$ cat src/rtl/if_fetch_ctrl_if.sv
// rtl/if_fetch_ctrl_if.sv - fetch controller bundle: hazard inputs, imem bus, IF/ID outputs, debug counters
interface if_fetch_ctrl_if #(
    parameter int CNT_W = 16
);
    logic             load_stall;
    logic             flush;
    logic [31:0]      br_addr;
    logic             imem_en;
    logic [31:0]      imem_addr;
    logic [31:0]      imem_rdata;
    logic [31:0]      if_inst;
    logic [31:0]      if_pc;
    logic             if_valid;
    logic [CNT_W-1:0] stall_cnt;
    logic [CNT_W-1:0] flush_cnt;

    // Fetch controller side
    modport master (
        input  load_stall, flush, br_addr, imem_rdata,
        output imem_en, imem_addr, if_inst, if_pc, if_valid, stall_cnt, flush_cnt
    );

    // Pipeline / memory environment side
    modport slave (
        output load_stall, flush, br_addr, imem_rdata,
        input  imem_en, imem_addr, if_inst, if_pc, if_valid, stall_cnt, flush_cnt
    );
endinterface

$ cat src/rtl/if_fetch_ctrl.sv
// rtl/if_fetch_ctrl.sv - instruction-fetch controller with PC, one-entry stall hold buffer and redirect squash
module if_fetch_ctrl #(
    parameter logic [31:0] RESET_PC = 32'h0000_0000,
    parameter logic [31:0] NOP_INST = 32'h0000_0013,
    parameter int          CNT_W    = 16
) (
    input  logic          clk,
    input  logic          rstn,
    if_fetch_ctrl_if.master bus
);
    logic [31:0]      pc_q;
    logic             resp_valid;
    logic [31:0]      resp_pc;
    logic             hold_valid;
    logic [31:0]      hold_inst;
    logic [31:0]      hold_pc;
    logic [CNT_W-1:0] stall_cnt_q;
    logic [CNT_W-1:0] flush_cnt_q;

    logic [31:0]      inst_mux;
    logic [31:0]      pc_mux;
    logic             valid_mux;
    logic [31:0]      br_aligned;

    // Redirect target forced to a word boundary
    assign br_aligned = bus.br_addr & ~32'h3;

    assign bus.imem_addr = pc_q;
    assign bus.imem_en   = !bus.flush && !bus.load_stall;
    assign bus.if_inst   = inst_mux;
    assign bus.if_pc     = pc_mux;
    assign bus.if_valid  = valid_mux;
    assign bus.stall_cnt = stall_cnt_q;
    assign bus.flush_cnt = flush_cnt_q;

    // IF/ID output select: held instruction first, then the arriving response, else a bubble
    always_comb begin
        inst_mux  = NOP_INST;
        pc_mux    = resp_pc;
        valid_mux = 1'b0;
        if (hold_valid) begin
            inst_mux  = hold_inst;
            pc_mux    = hold_pc;
            valid_mux = 1'b1;
        end else if (resp_valid) begin
            inst_mux  = bus.imem_rdata;
            pc_mux    = resp_pc;
            valid_mux = 1'b1;
        end
    end

    // PC, in-flight response tracking, hold buffer and saturating debug counters
    always_ff @(posedge clk) begin
        if (!rstn) begin
            pc_q        <= RESET_PC;
            resp_valid  <= 1'b0;
            resp_pc     <= RESET_PC;
            hold_valid  <= 1'b0;
            hold_inst   <= NOP_INST;
            hold_pc     <= RESET_PC;
            stall_cnt_q <= '0;
            flush_cnt_q <= '0;
        end else if (bus.flush) begin
            // Squash whatever is in flight or held; the new target is fetched next cycle
            pc_q       <= br_aligned;
            resp_valid <= 1'b0;
            hold_valid <= 1'b0;
            if (flush_cnt_q != '1) begin
                flush_cnt_q <= flush_cnt_q + CNT_W'(1);
            end
        end else if (bus.load_stall) begin
            // No request this cycle, so nothing arrives next cycle; park the presented instruction once
            resp_valid <= 1'b0;
            if (!hold_valid) begin
                hold_inst  <= inst_mux;
                hold_pc    <= pc_mux;
                hold_valid <= valid_mux;
            end
            if (stall_cnt_q != '1) begin
                stall_cnt_q <= stall_cnt_q + CNT_W'(1);
            end
        end else begin
            pc_q       <= pc_q + 32'd4;
            resp_valid <= 1'b1;
            resp_pc    <= pc_q;
            hold_valid <= 1'b0;
        end
    end
endmodule

$ cat src/flat_wrapper.sv
// flat-port wrapper written by rule: the top's interface ports become plain ports
module if_fetch_ctrl_flat 
#(
    parameter logic [31:0] RESET_PC = 32'h0000_0000,
    parameter logic [31:0] NOP_INST = 32'h0000_0013,
    parameter int          CNT_W    = 16
)
  (clk, rstn, bus_load_stall, bus_flush, bus_br_addr, bus_imem_rdata, bus_imem_en, bus_imem_addr, bus_if_inst, bus_if_pc, bus_if_valid, bus_stall_cnt, bus_flush_cnt);
  if_fetch_ctrl_if #(.CNT_W(CNT_W)) bus_i ();
  input  logic clk;
  input  logic rstn;
  input wire logic [$bits(bus_i.load_stall)-1:0] bus_load_stall;
  input wire logic [$bits(bus_i.flush)-1:0] bus_flush;
  input wire logic [$bits(bus_i.br_addr)-1:0] bus_br_addr;
  input wire logic [$bits(bus_i.imem_rdata)-1:0] bus_imem_rdata;
  output wire logic [$bits(bus_i.imem_en)-1:0] bus_imem_en;
  output wire logic [$bits(bus_i.imem_addr)-1:0] bus_imem_addr;
  output wire logic [$bits(bus_i.if_inst)-1:0] bus_if_inst;
  output wire logic [$bits(bus_i.if_pc)-1:0] bus_if_pc;
  output wire logic [$bits(bus_i.if_valid)-1:0] bus_if_valid;
  output wire logic [$bits(bus_i.stall_cnt)-1:0] bus_stall_cnt;
  output wire logic [$bits(bus_i.flush_cnt)-1:0] bus_flush_cnt;
  assign bus_i.load_stall = bus_load_stall;
  assign bus_i.flush = bus_flush;
  assign bus_i.br_addr = bus_br_addr;
  assign bus_i.imem_rdata = bus_imem_rdata;
  assign bus_imem_en = bus_i.imem_en;
  assign bus_imem_addr = bus_i.imem_addr;
  assign bus_if_inst = bus_i.if_inst;
  assign bus_if_pc = bus_i.if_pc;
  assign bus_if_valid = bus_i.if_valid;
  assign bus_stall_cnt = bus_i.stall_cnt;
  assign bus_flush_cnt = bus_i.flush_cnt;
  if_fetch_ctrl #(.RESET_PC(RESET_PC), .NOP_INST(NOP_INST), .CNT_W(CNT_W)) u_core (.clk(clk), .rstn(rstn), .bus(bus_i));
endmodule
$ cat config.mk
export PLATFORM = asap7
export DESIGN_NAME = if_fetch_ctrl_flat
export DESIGN_NICKNAME = d
export VERILOG_FILES = /design/src/rtl/if_fetch_ctrl_if.sv /design/src/rtl/if_fetch_ctrl.sv /design/src/flat_wrapper.sv
export SDC_FILE = /design/constraint.sdc
export NUM_CORES = 1
export LEC_CHECK = 0
export BUFFER_PORTS_ARGS = -buffer_cell BUFx2_ASAP7_75t_R
export CELL_PAD_IN_SITES_DETAIL_PLACEMENT = 1
export CELL_PAD_IN_SITES_GLOBAL_PLACEMENT = 1
export CORE_MARGIN = 1
export CORE_UTILIZATION = 39
export CORNER = BC
export DETAILED_ROUTE_END_ITERATION = 16
export MAX_ROUTING_LAYER = M5
export PLACE_DENSITY_LB_ADDON = 0.1
export SLEW_MARGIN = 20
export SYNTH_ARGS = -nofsm -noshare
export SYNTH_HDL_FRONTEND = slang
export SYNTH_SLANG_ARGS = --single-unit
$ cat constraint.sdc
# times in ps, capacitances in fF
create_clock -name clk -period 205 [get_ports clk]
set_clock_uncertainty 15 [all_clocks]
set_input_delay 0 -clock clk [delete_from_list [all_inputs] [get_ports clk]]
set_output_delay 0 -clock clk [all_outputs]
set_load 2 [all_outputs]
$ cat asap7_excerpts/config.mk
# From asap7/config.mk (excerpt)
# The design's config.mk overrides what is set with ?=.
export DONT_USE_CELLS          = *x1p*_ASAP7* *xp*_ASAP7*
export DONT_USE_CELLS          += SDF* ICG*
export MIN_ROUTING_LAYER       ?= M2
export MIN_CLK_ROUTING_LAYER   ?= M4
export MAX_ROUTING_LAYER       ?= M7
$ cat asap7_excerpts/tech.lef
# From asap7/lef/asap7_tech_1x_201209.lef (excerpt)
LAYER M1
  TYPE ROUTING ;
  DIRECTION VERTICAL ;
  PITCH 0.036 ;
  WIDTH 0.018 ;
END M1
LAYER M2
  TYPE ROUTING ;
  DIRECTION HORIZONTAL ;
  WIDTH 0.018 ;
  PITCH 0.045 0.036 ;
END M2
LAYER M3
  TYPE ROUTING ;
  DIRECTION VERTICAL ;
  PITCH 0.036 ;
  WIDTH 0.018 ;
END M3
LAYER M4
  TYPE ROUTING ;
  DIRECTION HORIZONTAL ;
  PITCH 0.048 ;
  WIDTH 0.024 ;
END M4
LAYER M5
  TYPE ROUTING ;
  DIRECTION VERTICAL ;
  PITCH 0.048 ;
  WIDTH 0.024 ;
END M5
LAYER M6
  TYPE ROUTING ;
  DIRECTION HORIZONTAL ;
  PITCH 0.064 ;
  WIDTH 0.032 ;
END M6
LAYER M7
  TYPE ROUTING ;
  DIRECTION VERTICAL ;
  PITCH 0.064 ;
  WIDTH 0.032 ;
  TYPE ROUTING ;
  DIRECTION VERTICAL ;
END M7
# From asap7/lef/asap7sc7p5t_28_R_1x_220121a.lef (excerpt)
SITE asap7sc7p5t
  CLASS CORE ;
  SIZE 0.054 BY 0.270 ;
END asap7sc7p5t
$ cat asap7_excerpts/setRC.tcl
# From asap7/setRC.tcl (excerpt)
# Resistance in kohm and capacitance in fF, per um of wire. Final timing uses extracted values instead.
set_layer_rc -layer M2 -resistance 4.62311E-02 -capacitance 1.84542E-01
set_layer_rc -layer M3 -resistance 3.63251E-02 -capacitance 1.53955E-01
set_layer_rc -layer M4 -resistance 2.03083E-02 -capacitance 1.89434E-01
set_layer_rc -layer M5 -resistance 1.93005E-02 -capacitance 1.71593E-01
set_layer_rc -layer M6 -resistance 1.18619E-02 -capacitance 1.76146E-01
set_layer_rc -layer M7 -resistance 1.25311E-02 -capacitance 1.47030E-01
set_wire_rc -signal -resistance 3.23151E-02 -capacitance 1.73323E-01
set_wire_rc -clock -resistance 5.13971E-02 -capacitance 1.44549E-01
$ cat asap7_excerpts/cells.lib
/* Excerpt of the cell library that the flow read, with its values unchanged. It holds, for a
   selection of cell families, the type with the most instances after synthesis (run 1). Some cells
   of the worst setup path after synthesis (run 1) are included. Some of that path's arcs have their
   delay table, with only the index points near the path's slews and loads. Of an arc's conditions,
   only those that set its delay on the path are kept. The other tables are samples, cut to their
   first index points. Units and nominal conditions, the same in each file, are given once. Other
   cells, attributes and tables are omitted. */
/* asap7/lib/NLDM/asap7sc7p5t_AO_RVT_FF_nldm_211120.lib.gz */
library (asap7sc7p5t_AO_RVT_FF_nldm_211120) {
  delay_model : table_lookup;
  capacitive_load_unit (1,ff);
  leakage_power_unit : "1pW";
  time_unit : "1ps";
  voltage_unit : "1V";
  input_threshold_pct_fall : 50;
  input_threshold_pct_rise : 50;
  nom_temperature : 0;
  nom_voltage : 0.77;
  output_threshold_pct_fall : 50;
  output_threshold_pct_rise : 50;
  slew_lower_threshold_pct_fall : 10;
  slew_lower_threshold_pct_rise : 10;
  slew_upper_threshold_pct_fall : 90;
  slew_upper_threshold_pct_rise : 90;
  operating_conditions (PVT_0P77V_0C) {
    process : 1;
    temperature : 0;
    voltage : 0.77;
  }
  lu_table_template (delay_template_7x7_x1) {
    variable_1 : input_net_transition;
    variable_2 : total_output_net_capacitance;
  }
  cell (AO221x2_ASAP7_75t_R) {
    area : 0.16038;
    pin (Y) {
      direction : output;
      function : "(A1 * A2) + (B1 * B2) + (C)";
      max_capacitance : 92.16;
      timing () {
        related_pin : "C";
        timing_sense : positive_unate;
        timing_type : combinational;
        when : "(A1 * !A2 * B1 * !B2)";
        cell_fall (delay_template_7x7_x1) {
          index_1 ("5, 10");
          index_2 ("1.44, 2.88, 5.76");
          values ( \
            "25.6064, 28.5583, 33.2913", \
            "26.7387, 29.6882, 34.4328" \
          );
        }
      }
    }
    pin (A1) {
      direction : input;
      capacitance : 0.523944;
      rise_capacitance : 0.516695;
      fall_capacitance : 0.523944;
    }
    pin (A2) {
      direction : input;
      capacitance : 0.489429;
      rise_capacitance : 0.487333;
      fall_capacitance : 0.489429;
    }
    pin (B1) {
      direction : input;
      capacitance : 0.570629;
      rise_capacitance : 0.570541;
      fall_capacitance : 0.570629;
    }
    pin (B2) {
      direction : input;
      capacitance : 0.537131;
      rise_capacitance : 0.537131;
      fall_capacitance : 0.532441;
    }
    pin (C) {
      direction : input;
      capacitance : 0.533998;
      rise_capacitance : 0.526702;
      fall_capacitance : 0.533998;
    }
  }
}
/* asap7/lib/NLDM/asap7sc7p5t_INVBUF_RVT_FF_nldm_220122.lib.gz */
library (asap7sc7p5t_INVBUF_RVT_FF_nldm_211120) {
  lu_table_template (delay_template_7x7_x1) {
    variable_1 : input_net_transition;
    variable_2 : total_output_net_capacitance;
  }
  cell (BUFx6f_ASAP7_75t_R) {
    area : 0.1458;
    pin (Y) {
      direction : output;
      function : "A";
      max_capacitance : 184.32;
      timing () {
        related_pin : "A";
        timing_sense : positive_unate;
        timing_type : combinational;
        cell_fall (delay_template_7x7_x1) {
          index_1 ("10, 20");
          index_2 ("5.76, 11.52");
          values ( \
            "14.9841, 17.745", \
            "18.0847, 20.795" \
          );
        }
      }
    }
    pin (A) {
      direction : input;
      capacitance : 1.33316;
      rise_capacitance : 1.33316;
      fall_capacitance : 1.32962;
    }
  }
  cell (INVx1_ASAP7_75t_R) {
    area : 0.04374;
    leakage_power () {
      value : 32.6162;
    }
    pin (Y) {
      direction : output;
      function : "!A";
      max_capacitance : 46.08;
    }
    pin (A) {
      direction : input;
      capacitance : 0.683716;
      rise_capacitance : 0.683678;
      fall_capacitance : 0.683716;
    }
  }
}
/* asap7/lib/NLDM/asap7sc7p5t_OA_RVT_FF_nldm_211120.lib.gz */
library (asap7sc7p5t_OA_RVT_FF_nldm_211120) {
  cell (OA211x2_ASAP7_75t_R) {
    area : 0.11664;
    leakage_power () {
      value : 109.87;
    }
    pin (Y) {
      direction : output;
      function : "(A1 * B * C) + (A2 * B * C)";
      max_capacitance : 92.16;
    }
    pin (A1) {
      direction : input;
      capacitance : 0.541166;
      rise_capacitance : 0.536639;
      fall_capacitance : 0.541166;
    }
    pin (A2) {
      direction : input;
      capacitance : 0.570419;
      rise_capacitance : 0.570067;
      fall_capacitance : 0.570419;
    }
    pin (B) {
      direction : input;
      capacitance : 0.437017;
      rise_capacitance : 0.437017;
      fall_capacitance : 0.430291;
    }
    pin (C) {
      direction : input;
      capacitance : 0.447261;
      rise_capacitance : 0.447261;
      fall_capacitance : 0.439142;
    }
  }
}
/* asap7/lib/NLDM/asap7sc7p5t_SIMPLE_RVT_FF_nldm_211120.lib.gz */
library (asap7sc7p5t_SIMPLE_RVT_FF_nldm_250407) {
  lu_table_template (delay_template_7x7) {
    variable_1 : input_net_transition;
    variable_2 : total_output_net_capacitance;
  }
  cell (AND4x1_ASAP7_75t_R) {
    area : 0.10206;
    pin (Y) {
      direction : output;
      function : "(A * B * C * D)";
      max_capacitance : 46.08;
      timing () {
        related_pin : "D";
        timing_sense : positive_unate;
        timing_type : combinational;
        cell_fall (delay_template_7x7) {
          index_1 ("10, 20");
          index_2 ("0.72, 1.44");
          values ( \
            "13.6485, 15.6408", \
            "16.7006, 18.7098" \
          );
        }
      }
    }
    pin (A) {
      direction : input;
      capacitance : 0.65759;
      rise_capacitance : 0.656388;
      fall_capacitance : 0.65759;
    }
    pin (B) {
      direction : input;
      capacitance : 0.613859;
      rise_capacitance : 0.613859;
      fall_capacitance : 0.603316;
    }
    pin (C) {
      direction : input;
      capacitance : 0.612111;
      rise_capacitance : 0.612111;
      fall_capacitance : 0.600632;
    }
    pin (D) {
      direction : input;
      capacitance : 0.630056;
      rise_capacitance : 0.630056;
      fall_capacitance : 0.617848;
    }
  }
  cell (OR3x2_ASAP7_75t_R) {
    area : 0.10206;
    pin (Y) {
      direction : output;
      function : "(A) + (B) + (C)";
      max_capacitance : 92.16;
      timing () {
        related_pin : "B";
        timing_sense : positive_unate;
        timing_type : combinational;
        cell_fall (delay_template_7x7) {
          index_1 ("5, 10");
          index_2 ("2.88, 5.76");
          values ( \
            "26.8267, 31.5432", \
            "27.8852, 32.607" \
          );
        }
      }
    }
    pin (A) {
      direction : input;
      capacitance : 0.654571;
      rise_capacitance : 0.654571;
      fall_capacitance : 0.653536;
    }
    pin (B) {
      direction : input;
      capacitance : 0.613134;
      rise_capacitance : 0.601292;
      fall_capacitance : 0.613134;
    }
    pin (C) {
      direction : input;
      capacitance : 0.643408;
      rise_capacitance : 0.630368;
      fall_capacitance : 0.643408;
    }
  }
  cell (OR4x1_ASAP7_75t_R) {
    area : 0.10206;
    pin (Y) {
      direction : output;
      function : "(A) + (B) + (C) + (D)";
      max_capacitance : 46.08;
      timing () {
        related_pin : "D";
        timing_sense : positive_unate;
        timing_type : combinational;
        cell_fall (delay_template_7x7) {
          index_1 ("5, 10");
          index_2 ("1.44, 2.88");
          values ( \
            "28.3551, 33.0621", \
            "29.148, 33.85" \
          );
        }
      }
    }
    pin (A) {
      direction : input;
      capacitance : 0.65693;
      rise_capacitance : 0.65693;
      fall_capacitance : 0.65538;
    }
    pin (B) {
      direction : input;
      capacitance : 0.613645;
      rise_capacitance : 0.602144;
      fall_capacitance : 0.613645;
    }
    pin (C) {
      direction : input;
      capacitance : 0.612334;
      rise_capacitance : 0.599666;
      fall_capacitance : 0.612334;
    }
    pin (D) {
      direction : input;
      capacitance : 0.630443;
      rise_capacitance : 0.61667;
      fall_capacitance : 0.630443;
    }
  }
}
/* asap7/lib/NLDM/asap7sc7p5t_SEQ_RVT_FF_nldm_220123.lib */
library (asap7sc7p5t_SEQ_RVT_FF_nldm_220123) {
  lu_table_template (delay_template_7x7) {
    variable_1 : input_net_transition;
    variable_2 : total_output_net_capacitance;
  }
  power_lut_template (passive_power_template_7x1) {
    variable_1 : input_transition_time;
  }
  cell (DFFHQNx1_ASAP7_75t_R) {
    area : 0.2916;
    leakage_power () {
      value : 150.698;
    }
    pin (QN) {
      direction : output;
      function : "IQN";
      max_capacitance : 46.08;
      timing () {
        related_pin : "CLK";
        timing_sense : non_unate;
        timing_type : rising_edge;
        cell_fall (delay_template_7x7) {
          index_1 ("5, 10");
          index_2 ("1.44, 2.88, 5.76");
          values ( \
            "35.789, 41.5655, 50.4255", \
            "37.3171, 43.095, 51.954" \
          );
        }
      }
    }
    pin (CLK) {
      direction : input;
      capacitance : 0.52201;
      rise_capacitance : 0.517449;
      fall_capacitance : 0.52201;
      internal_power () {
        when : "(!D * !QN)";
        fall_power (passive_power_template_7x1) {
          index_1 ("5, 10, 20");
          values ( \
            "0.729938, 0.724046, 0.718802" \
          );
        }
      }
    }
    pin (D) {
      direction : input;
      capacitance : 0.62135;
      rise_capacitance : 0.62135;
      fall_capacitance : 0.619256;
    }
    ff (IQN,IQNN) {
      clocked_on : "CLK";
      next_state : "!D";
    }
  }
}
Use of the excerpt's cells after synthesis (run 1).
Instances and area: INVx1 (number 167, area of all instances 7.305 um2); DFFHQNx1 (number 158, area of all instances 46.073 um2); OA211x2 (number 74, area of all instances 8.631 um2); OR4x1 (number 23, area of all instances 2.347 um2); AND4x1 (number 3, area of all instances 0.306 um2); BUFx6f (number 2, area of all instances 0.292 um2); AO221x2 (number 1, area of all instances 0.160 um2); OR3x2 (number 1, area of all instances 0.102 um2); other types (25) (number 476, area of all instances 47.516 um2); total (number 905, area of all instances 112.733 um2).

Worst setup path after synthesis (run 1), arc by arc. OpenSTA, ideal clock, no wires.

Path kind: register -> register. Clock arrival at the launching flip-flop: 0.0 ps.

Arc by arc: DFFHQNx1 (pins CLK to QN, edges rise to fall, input transition 0.0 ps, fanout 5, load capacitance 4.24 fF, arc delay 44.2 ps, output arrival 44.2 ps); OR5x1 (pins D to Y, edges fall to fall, input transition 31.1 ps, fanout 1, load capacitance 1.33 fF, arc delay 37.9 ps, output arrival 82.1 ps); BUFx6f (pins A to Y, edges fall to fall, input transition 14.9 ps, fanout 9, load capacitance 6.33 fF, arc delay 16.8 ps, output arrival 98.9 ps); OR3x2 (pins B to Y, edges fall to fall, input transition 9.0 ps, fanout 4, load capacitance 3.25 fF, arc delay 28.3 ps, output arrival 127.1 ps); BUFx6f (pins A to Y, edges fall to fall, input transition 14.8 ps, fanout 10, load capacitance 6.62 fF, arc delay 16.9 ps, output arrival 144.0 ps); OR4x1 (pins D to Y, edges fall to fall, input transition 9.2 ps, fanout 3, load capacitance 1.87 fF, arc delay 30.4 ps, output arrival 174.5 ps); AND4x1 (pins D to Y, edges fall to fall, input transition 16.1 ps, fanout 1, load capacitance 0.53 fF, arc delay 15.0 ps, output arrival 189.5 ps); AO221x2 (pins C to Y, edges fall to fall, input transition 5.7 ps, fanout 1, load capacitance 0.62 fF, arc delay 24.1 ps, output arrival 213.6 ps).

Data arrival time: 213.6 ps. Required time: 180.9 ps. Path slack: -32.6 ps.

==> results of run 1 <==
[cell families after synthesis]
| group | after synthesis | share of synthesized area |
|---|---|---|
| AOI/OAI and AO/OA | 274 | 0.271 |
| xor gates and xnor gates | 23 | 0.0329 |
| buffers and inverters | 232 | 0.108 |
| DFF | 158 | 0.409 |
| other | 1 | 0.000388 |
| and+or+nand+nor | 217 | 0.178 |
[worst max path at each step]
stage                       startpoint                        to  slack [ps]  cells past startpoint
2_1_floorplan  u_core.bus.imem_addr[2]  u_core.bus.imem_addr[29]         -31                      6
6_report             u_core.hold_valid              bus_if_pc[3]         -20                      6
5_1_grt              u_core.hold_valid              bus_if_pc[3]         -25                      6
3_5_place_dp   u_core.bus.imem_addr[6]  u_core.bus.imem_addr[30]         -31                      5
4_1_cts              u_core.hold_valid              bus_if_pc[3]         -14                      6
3_3_place_gp   u_core.bus.imem_addr[6]  u_core.bus.imem_addr[30]         -29                      5
[metal layers]
layer  vias to the layer above  wire length [µm]
M4                         187               289
M2                        6261              1470
M1                        4340                 -
M6                           0                 0
M7                           -                 0
M3                         709              2110
M5                           0               221
[power by group through the flow]
stage	Clock [W]	Sequential, W	Combinational (W)
global placement	0	0.00128	0.000402
global route	0.00121	0.00125	0.000615
detailed placement	0	0.00128	0.000404
CTS	0.00117	0.00125	0.000534
finish	0.00117	0.00125	0.000594
floorplan	0	0.00129	0.000265
[layout make-up]
class                      count  area [µm²]
multi-input combinational    515        57.0
clock buffer                  19        4.04
fill                        2247         108
clock inverter                13        2.86
tap                          124        3.62
timing repair buffer         662        54.8
inverter                     167        7.33
sequential                   158        46.1
tie                            2      0.0875
[placed cells by master (no fill, tap or decap), types with 27 or more instances in the layout]
cell / Yosys / routed
OR3x1: 28 / 27
AO21x1: 50 / 50
BUFx2: 61 / 498
DFFHQNx1: 158 / 156
BUFx3: 2 / 122
OA21x2: 52 / 52
INVx1: 167 / 166
BUFx6f: 2 / 28
AO22x2: 1 / 30
OA211x2: 74 / 74
AO32x1: 38 / 38
AND2x2: 29 / 29
NAND2x1: 65 / 39
[state kept, by name, indices dropped and copies added, names as in the netlist]
| signal | flops |
|---|---|
| u_core.hold_inst | 32 |
| u_core.hold_pc | 32 |
| u_core.bus.imem_addr | 30 |
| u_core.resp_pc | 30 |
| u_core.bus.flush_cnt | 16 |
| u_core.bus.stall_cnt | 16 |
| u_core.hold_valid | 1 |
| u_core.resp_valid | 1 |
[through the flow]
step                hold WS (ps)  worst slack, ps  setup TNS [ps]  utilization  instance area [µm²]
global route                1.35            -25.3           -1399        0.620                  176
detailed placement         0.394            -30.9            -361        0.477                  135
global placement           0.256            -29.0            -325        0.477                  135
floorplan                  -12.4            -31.2            -341            -                  113
finish                      1.93            -19.8            -968        0.620                  176
CTS                        -42.8            -13.9            -628        0.586                  166
[critical path, cell delays in order, from the launching register on]
cell and delay (ps):
DFFHQNx2 48, BUFx6f 20, BUFx12f 14, BUFx16f 17, NAND2x2 10, OA21x2 17, BUFx3 13
[what timing repair did]
action | in CTS | in global routing
pin swaps | 29 | 21
setup buffers | 7 | 6
endpoints found under the hold margin | 106 | 36
resized for setup | 103 | 42
gates cloned | 11 | 4
hold buffers | 262 | 85
endpoints found under the setup margin | 85 | 89
==> results.py, run 1 <==
metrics = {
    "pwr": {
        "clkPwrFrac": 0.388,
        "swShare": 0.280,
        "comb_power_share": 0.197,
        "power_w": 0.00301,
        "p_leak_nw": 126,
        "p_int_w": 0.00217,
        "power.switching_w": 0.000845,
        "ir_drop_uv": 6850,
        "powerDensity_mw_per_mm2": 17100,
        "p_seq_frac": 0.415,
    },
    "worst_hold_path": {
        "worst_hold_startpoint": "bus_br_addr[16]",
        "hold_depth": 7,
        "hold_end": "u_core.bus.imem_addr[16]",
        "hold_path.class": "input port to register",
    },
    "synthesis": {
        "synthTopCellsByArea": "DFFHQNx1 41%, OA211x2 7.7%, INVx1 6.5%, NAND2x1 5.0%, OA21x2 4.7%",
        "syn_inst": 905,
        "ys.flop_type": "DFFHQNx1",
        "synth.most_common_cell": "INVx1",
        "syn_area_per_cell_um2": 0.125,
        "ys_top_cells_by_count": "167 x INVx1, 158 x DFFHQNx1, 74 x OA211x2",
        "async_reset_ff_frac": 0,
        "yosysWarningCount": 1,
        "ys_seq_area_frac": 0.409,
        "synth_top_cell_by_area": "DFFHQNx1",
        "ys_ff_latch": 158,
        "synth_cell_type_count": 33,
        "synth_top_area_share": 0.409,
        "synth_area_um2": 113,
    },
    "critical_path": {
        "worstReg2RegEnd": "u_core.bus.imem_addr[30]",
        "cp_max_fo": 6,
        "worstPathArrival_ps": 210,
        "critPathKind": "register to output pin",
        "worstRegToRegCells": 5,
        "cp-start-kind": "register",
        "crit_required_ps": 190,
        "r2r_slack_ps": -17,
        "r2r_start": "u_core.bus.imem_addr[5]",
        "critPathCaptureType": "output pin",
    },
    "timing": {
        "max_clock_freq_mhz": 4450,
        "period_share": 1.10,
        "period_minus_slack_ps": 225,
        "hold_viol": 0,
        "worst_pin_slew_ps": 74.3,
        "final_max_slew_viol_count": 0,
        "rsz0062_at_grt": "true",
        "finalWorstSetupSlack_ps": -19.8,
        "slew_headroom": 0.768,
        "setup_viol": 86,
    },
    "placed_design": {
        "place_inst": 1255,
        "io_buffers": 193,
        "routabilityCongestion": 0.587,
        "dp_hpwl_um": 2140,
    },
    "clock_tree": {
        "cts_made_buffers": 17,
        "h-tree-depth": 4,
        "clockBufferDepth": 2,
        "cts.sinks": 158,
        "root_buffer": "BUFx4",
        "insertion_delay_ps": 65,
        "clk_pin_slew_ps": 13,
        "cts_tree": "built",
    },
    "drt": {
        "drtPass1Iterations": 4,
        "vias_per_cell": 6.93,
        "route.vias.total": 11500,
        "ant_nets": 0,
        "first_iter_violations": 238,
        "wl_um": 4090,
        "routedWlPerCell_um": 2.47,
        "drc": 0,
    },
    "cells_and_area": {
        "drive_above_1_share": 0.623,
        "final_nets": 1591,
        "num_antenna_cells": 0,
        "fin_cells": 1660,
        "area.growth.synth_to_final_pct": 56.0,
    },
    "floorplanning": {
        "ios": 198,
        "start_util": 0.397,
        "dieHeight_um": 19.0,
        "dieWidth_um": 19.0,
        "core_area_um2": 284,
        "rows": 62,
        "dieArea_um2": 361,
    },
    "outcome": {
        "violations": "negative setup slack",
        "outcome": "complete, but fails checks",
    },
    "global_route": {
        "grt_usage": 0.157,
        "use_m4": 0.0273,
        "use_m2": 0.257,
        "busiest_layer": "M3",
        "grt_overflow_total": 0,
        "grt_pass1_wl_um": 5530,
        "grt_start_max_net_pins": 60,
        "grt_pass1_vias": 10500,
        "m3_usage": 0.261,
    },
    "run": {
        "maxCapViolCount": 0,
    },
}
(Power assumes the default switching activity.)
==> inputs of run 2 (changes only) <==
--- a/config.mk
+++ b/config.mk
@@ -5,6 +5,7 @@
 export SDC_FILE = /design/constraint.sdc
 export NUM_CORES = 1
 export LEC_CHECK = 0
+export ABC_AREA = 1
 export BUFFER_PORTS_ARGS = -buffer_cell BUFx2_ASAP7_75t_R
 export CELL_PAD_IN_SITES_DETAIL_PLACEMENT = 1
 export CELL_PAD_IN_SITES_GLOBAL_PLACEMENT = 1
==> results.py, run 2 <==
metrics = {
    "outcome": {
        "outcome": "complete, but fails checks",
        "violations": "negative setup slack",
    },
    "floorplanning": {
        "core_area_um2": 319,
        "dieWidth_um": 20.0,
        "rows": 66,
        "ios": 198,
        "start_util": 0.394,
        "dieArea_um2": 398,
        "dieHeight_um": 20.0,
    },
    "drt": {
        "routed-wl-m3_um": 2040,
        "wl_um": 3950,
        "ant_nets": 0,
        "first_iter_violations": 182,
        "wl_m4_um": 251,
        "drc": 0,
        "route.vias.total": 11600,
        "routedLengthm2_um": 1520,
        "vias_per_cell": 6.58,
        "routedWlPerCell_um": 2.25,
        "drtPass1Iterations": 4,
    },
    "timing": {
        "finalWorstSetupSlack_ps": -21.5,
        "final_max_slew_viol_count": 0,
        "setup_tns_ps": -971,
        "hold_viol": 0,
        "setup_viol": 65,
        "period_minus_slack_ps": 226,
        "timing.hold.ws_ps": 6.33,
        "max_clock_freq_mhz": 4420,
        "worst_pin_slew_ps": 93.9,
        "slew_headroom": 0.707,
        "period_share": 1.10,
        "rsz0062_at_grt": "true",
    },
    "critical_path": {
        "cp_max_fo": 15,
        "cp-start-kind": "register",
        "critPathCaptureType": "output pin",
        "path_buf_inv": 4,
        "crit_required_ps": 190,
        "critPathMaxStageDelay_ps": 45,
        "cp_slowest_cell": "DFFHQNx2",
        "cp_common_cell": "BUFx6f",
        "worstPathArrival_ps": 211,
        "worstPathCellList": "BUFx6f, INVx4, NOR2x2, BUFx6f, AO22x1, BUFx3",
        "crit_family": "buffers and inverters",
        "critPathKind": "register to output pin",
    },
    "cells_and_area": {
        "layout_commonest_cell": "BUFx2",
        "area.growth.synth_to_final_pct": 45.1,
        "drive_above_1_share": 0.512,
        "ff_latch_area_um2": 46.1,
        "final_cell_mix": "508 x BUFx2, 160 x INVx1, 154 x DFFHQNx1",
        "num_antenna_cells": 0,
        "final.fill_count": 2490,
        "fin_area_um2": 183,
        "final_nets": 1681,
        "reg_top3": "u_core.hold_inst (32), u_core.hold_pc (32)",
        "multi_input_area_um2": 69.2,
    },
    "synthesis": {
        "yosysWarningCount": 1,
        "async_reset_ff_frac": 0,
        "ys.flop_type": "DFFHQNx1",
        "synthTopCellsByArea": "DFFHQNx1 37%, AOI21x1 7.7%, NOR2x1 7.0%, INVx1 5.7%, AO21x1 5.2%",
        "ys_seq_area_frac": 0.366,
        "synth.most_common_cell": "INVx1",
        "ys_ff_latch": 158,
        "ys_top_cells_by_count": "164 x INVx1, 158 x DFFHQNx1, 101 x NOR2x1",
        "synth_top_area_share": 0.366,
        "synth_top_cell_by_area": "DFFHQNx1",
        "synth_cell_type_count": 33,
        "syn_area_per_cell_um2": 0.122,
        "syn_inst": 1029,
        "synth_area_um2": 126,
    },
    "clock_tree": {
        "insertion_delay_ps": 64,
        "clockBufferDepth": 2,
        "cts_made_buffers": 17,
        "cts.sinks": 158,
        "h-tree-depth": 4,
        "clk_pin_slew_ps": 15,
        "root_buffer": "BUFx4",
        "cts_tree": "built",
    },
    "pwr": {
        "p_leak_nw": 117,
        "ir_drop_uv": 6990,
        "powerDensity_mw_per_mm2": 16400,
    },
    "placed_design": {
        "dpl_cell_area_um2": 146,
        "io_buffers": 193,
        "dp_hpwl_um": 2370,
        "dp_slack_ps": -0.251,
        "routabilityCongestion": 0.573,
    },
    "run": {
        "maxCapViolCount": 0,
    },
    "global_route": {
        "grt_pass1_wl_um": 5670,
        "grt_pass1_vias": 11000,
        "grt_start_max_net_pins": 36,
        "grt_usage": 0.144,
        "grt_overflow_total": 0,
    },
    "worst_hold_path": {
        "hold_path.class": "input port to register",
    },
}
[run 2: logic make-up (layout without fill, tap and decap cells)]
group           count (synthesis)  after routing  synth area share
other cells                     1              2          0.000348
compound gates                325            325             0.290
xor+xnor                       13             13            0.0166
buf+inv                       228            823            0.0934
simple gates                  304            305             0.234
flops                         158            158             0.366
[run 2: timing repair]
item / in CTS / in global routing
gates cloned: 6 / 4
setup endpoints to repair: 64 / 80
endpoints found under the hold margin: 134 / 32
setup buffers: 3 / 8
resized for setup: 45 / 31
pin swaps: 3 / 5
hold buffers: 280 / 68
[run 2: per-layer routing]
metal  up-vias  track usage  share of wire
M4         149       0.0283          0.064
M3         535        0.235           0.52
M1        4590            -              -
M2        6293        0.242           0.38
M6           0            -              0
M7           -            -              0
M5           0       0.0281          0.035
[run 2: worst register-to-register path: stages (launching register included)]
cell	delay [ps]
DFFHQNx1	40
BUFx3	20
NOR2x1	12
AND4x1	42
NAND2x2	15
OA21x2	20
BUFx2	13
AOI21x1	8
[run 2: path summary, 6_finish.rpt]
| path | start | end | slack [ps] | depth (start not counted) |
|---|---|---|---|---|
| worst max-delay path | u_core.hold_valid | bus_if_inst[11] | -21 | 6 |
| worst min register to register | u_core.resp_pc[13] | u_core.hold_pc[13] | 19 | 1 |
| worst max register to register | u_core.bus.imem_addr[14] | u_core.bus.imem_addr[17] | 6 | 7 |
| worst min-delay path | rstn | u_core.bus.imem_addr[31] | 6 | 7 |
[run 2: power breakdown]
| group | leakage [nW] | internal [W] | switching [W] | total, W |
|---|---|---|---|---|
| Combinational | 85.9 | 0.000304 | 0.000265 | 0.000570 |
| Sequential | 25.8 | 0.00122 | 0.0000399 | 0.00126 |
| Clock | 5.05 | 0.000613 | 0.000558 | 0.00117 |
| Total | 117 | 0.00214 | 0.000863 | 0.00300 |
[run 2: through the flow]
step / util / instances / total power (W)
5_1_grt: 0.572 / 1758 / 0.00307
2_1_floorplan: - / 1030 / 0.00156
4_1_cts: 0.547 / 1678 / 0.00296
3_5_place_dp: 0.456 / 1357 / 0.00169
6_report: 0.572 / 1758 / 0.00300
3_3_place_gp: 0.456 / 1357 / 0.00168
[run 2: final cells by class]
cell class,instances,share of cell area
inverters,170,0.0417
multi-input cells,643,0.379
clock buffers,19,0.0221
repair buffers,621,0.270
tie cells,2,0.000479
flip-flops and latches,158,0.253
well taps,132,0.0211
clock inverters,13,0.0136
